--- src/rtl/pipe_defs.sv ---
// Shared pipeline definitions: Tuse/Tnew encodings, md latency defaults, hazard match helper.
// Latency: n/a (types, constants and a pure function only).
// Backpressure: n/a.
package pipe_defs;

    // Tuse/Tnew are 2-bit cycle counts. A Tuse of 3 means the operand is never read.
    typedef logic [1:0] tcnt_t;

    localparam tcnt_t TUSE_NONE = 2'd3;
    localparam tcnt_t TNEW_E_MAX = 2'd2;
    localparam tcnt_t TNEW_M_MAX = 2'd1;

    localparam int MULT_CYCLES_DEF = 5;
    localparam int DIV_CYCLES_DEF  = 10;

    typedef enum logic {
        MD_IDLE = 1'b0,
        MD_BUSY = 1'b1
    } md_state_t;

    // A D-stage source must wait when a later stage will write it too late.
    // $0 is hardwired, and an unused operand never waits.
    function automatic logic hz_match(input logic [4:0] src, input logic [4:0] dst,
                                      input tcnt_t tuse, input tcnt_t tnew);
        return (src != 5'd0) && (src == dst) && (tuse != TUSE_NONE) && (tuse < tnew);
    endfunction

endpackage

--- src/rtl/md_busy_cnt.sv ---
// Multiply/divide busy countdown: loads a fixed latency when an md op issues from E.
// Latency: busy rises the cycle after start and stays high for exactly MULT/DIV cycles.
// Backpressure: none; a start while busy is ignored, a killed start never loads.
module md_busy_cnt
    import pipe_defs::*;
#(
    parameter int MULT_CYCLES = MULT_CYCLES_DEF,
    parameter int DIV_CYCLES  = DIV_CYCLES_DEF,
    parameter int CNT_W       = 4
) (
    input  logic clk,
    input  logic reset,
    input  logic start,
    input  logic is_div,
    input  logic kill,
    output logic busy
);

    localparam logic [CNT_W-1:0] MULT_LD = CNT_W'(MULT_CYCLES);
    localparam logic [CNT_W-1:0] DIV_LD  = CNT_W'(DIV_CYCLES);
    localparam logic [CNT_W-1:0] CNT_ONE = CNT_W'(1);

    md_state_t        state, state_nxt;
    logic [CNT_W-1:0] cnt, cnt_nxt;

    // State and count registers; reset aborts any count in flight.
    always_ff @(posedge clk) begin
        if (reset) begin
            state <= MD_IDLE;
            cnt   <= '0;
        end else begin
            state <= state_nxt;
            cnt   <= cnt_nxt;
        end
    end

    // Next state: a flushed start never loads, an issued op always runs to completion.
    always_comb begin
        state_nxt = state;
        cnt_nxt   = cnt;
        case (state)
            MD_IDLE: begin
                if (start && !kill) begin
                    state_nxt = MD_BUSY;
                    cnt_nxt   = is_div ? DIV_LD : MULT_LD;
                end
            end
            MD_BUSY: begin
                cnt_nxt = cnt - CNT_ONE;
                if (cnt == CNT_ONE) begin
                    state_nxt = MD_IDLE;
                end
            end
            default: begin
                state_nxt = MD_IDLE;
                cnt_nxt   = '0;
            end
        endcase
    end

    assign busy = (cnt != '0);

endmodule

--- src/rtl/hazard_stall_ctrl.sv ---
// Stall/flush scheduler for the 5-stage pipeline: holds PC and F/D, bubbles D/E, flushes on exceptions.
// Latency: stall and flush are combinational in the cycle the hazard or exception appears.
// Backpressure: stall holds PC/F-D and injects a D/E bubble; flush overrides stall; reset forces all outputs low.
module hazard_stall_ctrl
    import pipe_defs::*;
#(
    parameter int MULT_CYCLES = MULT_CYCLES_DEF,
    parameter int DIV_CYCLES  = DIV_CYCLES_DEF,
    parameter int CNT_W       = 4
) (
    input  logic       clk,
    input  logic       reset,
    input  logic [4:0] rs_D,
    input  logic [4:0] rt_D,
    input  logic [1:0] tuse_rs_D,
    input  logic [1:0] tuse_rt_D,
    input  logic       md_use_D,
    input  logic [4:0] a3_E,
    input  logic [1:0] tnew_E,
    input  logic [4:0] a3_M,
    input  logic [1:0] tnew_M,
    input  logic       md_start_E,
    input  logic       md_is_div_E,
    input  logic       exc_req_M,
    output logic       hold_pc,
    output logic       hold_fd,
    output logic       clr_de,
    output logic       flush,
    output logic       md_busy
);

    logic busy_raw;
    logic match_any;
    logic md_stall;
    logic stall;

    md_busy_cnt #(
        .MULT_CYCLES (MULT_CYCLES),
        .DIV_CYCLES  (DIV_CYCLES),
        .CNT_W       (CNT_W)
    ) u_md_busy_cnt (
        .clk    (clk),
        .reset  (reset),
        .start  (md_start_E),
        .is_div (md_is_div_E),
        .kill   (exc_req_M),
        .busy   (busy_raw)
    );

    // Register-dependency stall: either D source waiting on an E or M producer.
    always_comb begin
        match_any = hz_match(rs_D, a3_E, tuse_rs_D, tnew_E)
                  | hz_match(rt_D, a3_E, tuse_rt_D, tnew_E)
                  | hz_match(rs_D, a3_M, tuse_rs_D, tnew_M)
                  | hz_match(rt_D, a3_M, tuse_rt_D, tnew_M);
    end

    // HI/LO consumers wait while the md unit is counting or just issuing.
    always_comb begin
        md_stall = md_use_D & (busy_raw | md_start_E);
        stall    = match_any | md_stall;
    end

    // Flush wins over stall; reset silences every output.
    always_comb begin
        flush   = exc_req_M & ~reset;
        hold_pc = stall & ~exc_req_M & ~reset;
        hold_fd = hold_pc;
        clr_de  = hold_pc;
        md_busy = busy_raw & ~reset;
    end

endmodule
--- config.mk ---
export PLATFORM = ihp-sg13g2
export DESIGN_NAME = hazard_stall_ctrl
export DESIGN_NICKNAME = d
export VERILOG_FILES = /design/src/rtl/pipe_defs.sv /design/src/rtl/md_busy_cnt.sv /design/src/rtl/hazard_stall_ctrl.sv
export SDC_FILE = /design/constraint.sdc
export NUM_CORES = 1
export LEC_CHECK = 0
export ABC_AREA = 1
export BUFFER_PORTS_ARGS = -buffer_cell sg13g2_buf_2
export CORE_AREA = 18 18 81 84
export DETAILED_ROUTE_END_ITERATION = 16
export DIE_AREA = 0 0 99 102
export PLACE_DENSITY = 0.66
export SLEW_MARGIN = 20
export SYNTH_ARGS = -nofsm -noshare
export SYNTH_HDL_FRONTEND = slang
export SYNTH_HIERARCHICAL = 1
export SYNTH_SLANG_ARGS = --single-unit
--- constraint.sdc ---
create_clock -name clk -period 1.7 [get_ports clk]
set_input_delay 0 -clock clk [delete_from_list [all_inputs] [get_ports clk]]
set_output_delay 0 -clock clk [all_outputs]
set_load 0.02 [all_outputs]
==> flow_results.xml <==
<?xml version="1.0" encoding="UTF-8"?>
<metrics>
  <group name="outcome">
    <metric name="status" unit="">finished clean</metric>
  </group>
  <group name="worst_setup_path">
    <metric name="timing.critical_path.slowest_cell_delay" unit="ns">0.21</metric>
    <metric name="reg_to_reg_endpoint" unit="">u_md_busy_cnt/cnt[2]</metric>
    <metric name="setup.worst_path.start" unit="">u_md_busy_cnt/cnt[0]</metric>
    <metric name="reg2reg_depth" unit="">5</metric>
    <metric name="cp_num_cells" unit="">7</metric>
    <metric name="cp_max_fo" unit="">4</metric>
    <metric name="timing.critical_path.to_type" unit="">output port</metric>
    <metric name="path_class" unit="">flop to output port</metric>
    <metric name="worstPathRequired" unit="ns">1.70</metric>
    <metric name="critical_path.startpoint_type" unit="">flop</metric>
    <metric name="r2r_setup_slack" unit="ns">0.93</metric>
    <metric name="critical_path.endpoint" unit="">clr_de</metric>
    <metric name="cp_top_family" unit="">simple AND/OR/NAND/NOR gates</metric>
    <metric name="critical_path_arrival" unit="ns">1.00</metric>
    <metric name="timing.critical_path.cells" unit="">nor2_2 -&gt; nand3_1 -&gt; o21ai_1 -&gt; nand2_1 -&gt; nor2b_1 -&gt; nor2b_2 -&gt; buf_2</metric>
    <metric name="crit-reg2reg-launch" unit="">u_md_busy_cnt/state</metric>
    <metric name="path_buf_inv" unit="">1</metric>
    <metric name="worst_path_max_delay_cell" unit="">sg13g2_dfrbpq_1</metric>
  </group>
  <group name="clock_tree">
    <metric name="tritoncts" unit="">done</metric>
    <metric name="clk_pin_slew" unit="ns">0.04</metric>
    <metric name="cts_max_level" unit="">1</metric>
    <metric name="tritoncts.num_buffers" unit="">3</metric>
    <metric name="cts_root_buf" unit="">sg13g2_buf_2</metric>
    <metric name="ctsHoldBuffers" unit="">0</metric>
    <metric name="numClockSinks" unit="">5</metric>
    <metric name="clk_path_buf_depth" unit="">2</metric>
    <metric name="postCtsResizedCells" unit="">0</metric>
    <metric name="post_cts_setup_buffer_count" unit="">0</metric>
    <metric name="clk-insertion-delay-late" unit="ns">0.14</metric>
  </group>
  <group name="die">
    <metric name="row_count" unit="">17</metric>
    <metric name="number_of_well_taps" unit="">0</metric>
    <metric name="ios" unit="">39</metric>
    <metric name="start_util" unit="%">33.53</metric>
    <metric name="die_width" unit="um">99</metric>
    <metric name="dieArea" unit="mm2">0.01010</metric>
    <metric name="fp.dieH" unit="um">102</metric>
    <metric name="design.core.area" unit="mm2">0.004010</metric>
  </group>
  <group name="yosys">
    <metric name="synth-seq-area-share" unit="%">18.22</metric>
    <metric name="flops_latches_synth" unit="">5</metric>
    <metric name="number_of_distinct_library_cell_variants_in_the_gate_level_netlist_after_synthesis" unit="">22</metric>
    <metric name="syn-cell-area" unit="mm2">0.001344</metric>
    <metric name="postSynthCellCount" unit="">130</metric>
    <metric name="ys_warn_count" unit="">4</metric>
    <metric name="post_synth.cell_area_avg" unit="um2">10.34</metric>
  </group>
  <group name="route">
    <metric name="route.detailed.vias_per_inst" unit="">5.109</metric>
    <metric name="drc_errors" unit="">0</metric>
    <metric name="wirelength_metal2" unit="mm">1.819</metric>
    <metric name="drt_first_iter_violations" unit="">83</metric>
    <metric name="metal3RoutedLength" unit="mm">1.552</metric>
    <metric name="detail_route.wl_per_cell" unit="um">19.79</metric>
    <metric name="drt_first_pass_iters" unit="">4</metric>
    <metric name="detailroute.wirelength.metal4" unit="um">71</metric>
    <metric name="vias" unit="">889</metric>
    <metric name="routed_wl" unit="mm">3.443</metric>
    <metric name="final_antenna_net_count" unit="">0</metric>
  </group>
  <group name="pwr">
    <metric name="portion_of_total_power_attributed_to_sequential_cells" unit="%">47.2</metric>
    <metric name="share_clk_of_total_power" unit="%">17.4</metric>
    <metric name="intPower" unit="mW">0.2703</metric>
    <metric name="ir_worst_vdd" unit="mV">2.142</metric>
    <metric name="power_leakage" unit="nW">144.0</metric>
    <metric name="netSwitchingFraction" unit="%">28.49</metric>
    <metric name="combinationalPowerShare" unit="%">35.5</metric>
    <metric name="p_switching" unit="mW">0.1078</metric>
    <metric name="power_per_cell_area" unit="mW/mm2">217.9</metric>
  </group>
  <group name="grt">
    <metric name="grt_pass1_vias" unit="">947</metric>
    <metric name="grt_max_degree" unit="">9</metric>
    <metric name="globalRoute.totalOverflow" unit="">0</metric>
    <metric name="antenna_found_initial" unit="">0</metric>
    <metric name="grtUsageTotal" unit="%">5.111</metric>
    <metric name="first_pass_grt_wire_length" unit="mm">5.752</metric>
  </group>
  <group name="timing">
    <metric name="timing_max_transition_violations_final" unit="">0</metric>
    <metric name="timing.slew.headroom" unit="%">93.61</metric>
    <metric name="drv_fanout" unit="">0</metric>
    <metric name="fin_setup_tns" unit="ns">0</metric>
    <metric name="hold_slack" unit="ns">0.03905</metric>
    <metric name="period_minus_ws_final" unit="ns">1.005</metric>
    <metric name="final.setup_skew" unit="ns">0.004158</metric>
    <metric name="setup_repair_after_global_routing_missed_its_margin" unit="">no</metric>
    <metric name="achievable-frequency" unit="MHz">995.3</metric>
    <metric name="worstMarginPinSlew" unit="ns">0.1602</metric>
    <metric name="final_hold_violating_endpoints" unit="">0</metric>
    <metric name="report.final.setup_viol" unit="">0</metric>
    <metric name="post-route-period-util" unit="%">59.10</metric>
  </group>
  <group name="hold_path">
    <metric name="worstHoldPathType" unit="">input port to flop</metric>
    <metric name="worstHoldStart" unit="">reset</metric>
  </group>
  <group name="placement">
    <metric name="gp_congestion" unit="">0.5646</metric>
    <metric name="place.port_buffers" unit="">38</metric>
    <metric name="detailedPlacementHpwl" unit="mm">3.096</metric>
  </group>
  <group name="final_layout">
    <metric name="drive_gt1_share" unit="%">31.03</metric>
    <metric name="post_synthesis_to_final_layout_area_growth" unit="%">29.15</metric>
    <metric name="final_common_cell" unit="">sg13g2_buf_2</metric>
    <metric name="nNetsFinal" unit="">209</metric>
    <metric name="most_frequent_cells_in_the_layout" unit="">sg13g2_buf_2, sg13g2_nand2_1, sg13g2_nor2_1</metric>
    <metric name="antenna-diode-count" unit="">0</metric>
  </group>
  <group name="run">
    <metric name="timing.max_cap.violations" unit="">0</metric>
  </group>
</metrics>
-- cell usage after synthesis, drive strengths merged --
cell type  count  area share [%]
dfrbpq         5              18
xor2           4             4.3
o21ai          3             2.0
nor3           4             2.7
nor2          21              12
xnor2         11              12
a21oi          8             6.2
a22oi          3             2.4
nor4           2             1.6
nand3          3             2.0
tiehi          1            0.54
inv           14             7.3
nand2b         3             2.0
nor2b          5             3.6
buf            2             1.1
nand2         41              22
-- final cells by class --
cell class,instances,area [um2]
Tie cell,5,36.29
Inverter,14,97.98
Clock buffer,3,27.22
Multi-Input combinational cell,108,979.8
Sequential cell,5,244.9
Fill cell,281,2273
Timing Repair Buffer,38,344.7
Clock inverter,1,5.443
-- per-stage QoR --
step | total power, mW | util, % | cells | setup WS, ns | cell area [um2]
global placement | 0.3107 | 42.49 | 170 | 0.8935 | 1704
detailed placement | 0.3142 | 42.49 | 170 | 0.8455 | 1704
CTS | 0.3810 | 43.30 | 174 | 0.6783 | 1736
floorplan | 0.2540 | - | 134 | 0.9004 | 1374
global route | 0.4067 | 43.30 | 174 | 0.5481 | 1736
finish | 0.3783 | 43.30 | 174 | 0.6953 | 1736
-- worst min-delay path by stage --
stage | to | slack, ns | cells past startpoint
2_1_floorplan | u_md_busy_cnt/cnt[3] | 0.05 | 1
3_3_place_gp | u_md_busy_cnt/cnt[3] | 0.19 | 2
3_5_place_dp | u_md_busy_cnt/cnt[3] | 0.19 | 2
4_1_cts | u_md_busy_cnt/cnt[3] | 0.04 | 2
5_1_grt | u_md_busy_cnt/cnt[2] | 0.04 | 2
6_report | u_md_busy_cnt/cnt[3] | 0.04 | 2
-- layer usage --
metal / vias to the layer above / track usage, % / share of wire (%)
Metal2: 379 / 12.98 / 53
Metal5: - / 0 / 0
Metal1: 493 / - / -
Metal4: 0 / 0 / 2.1
Metal3: 17 / 7.952 / 45
-- power groups by stage --
stage | logic (mW) | registers (mW) | clock network, mW
6_report | 0.134 | 0.178 | 0.0657
3_5_place_dp | 0.135 | 0.180 | 0
3_3_place_gp | 0.132 | 0.179 | 0
2_1_floorplan | 0.0760 | 0.178 | 0
4_1_cts | 0.135 | 0.178 | 0.0680
5_1_grt | 0.152 | 0.179 | 0.0753
-- state kept, by name, summed over array words and instances (netlist names) --
signal	cells
u_md_busy_cnt/cnt	4
u_md_busy_cnt/state	1
-- kinds of logic after synthesis --
kind of cell / count (synthesis) / share of synthesized area [%]
AO/OA/AOI/OAI: 14 / 10.65
other: 1 / 0.5399
XOR/XNOR: 15 / 16.20
AND/OR/NAND/NOR: 79 / 46.02
flip-flops: 5 / 18.22
buffers and inverters: 16 / 8.368
(Power assumes the default switching activity.)
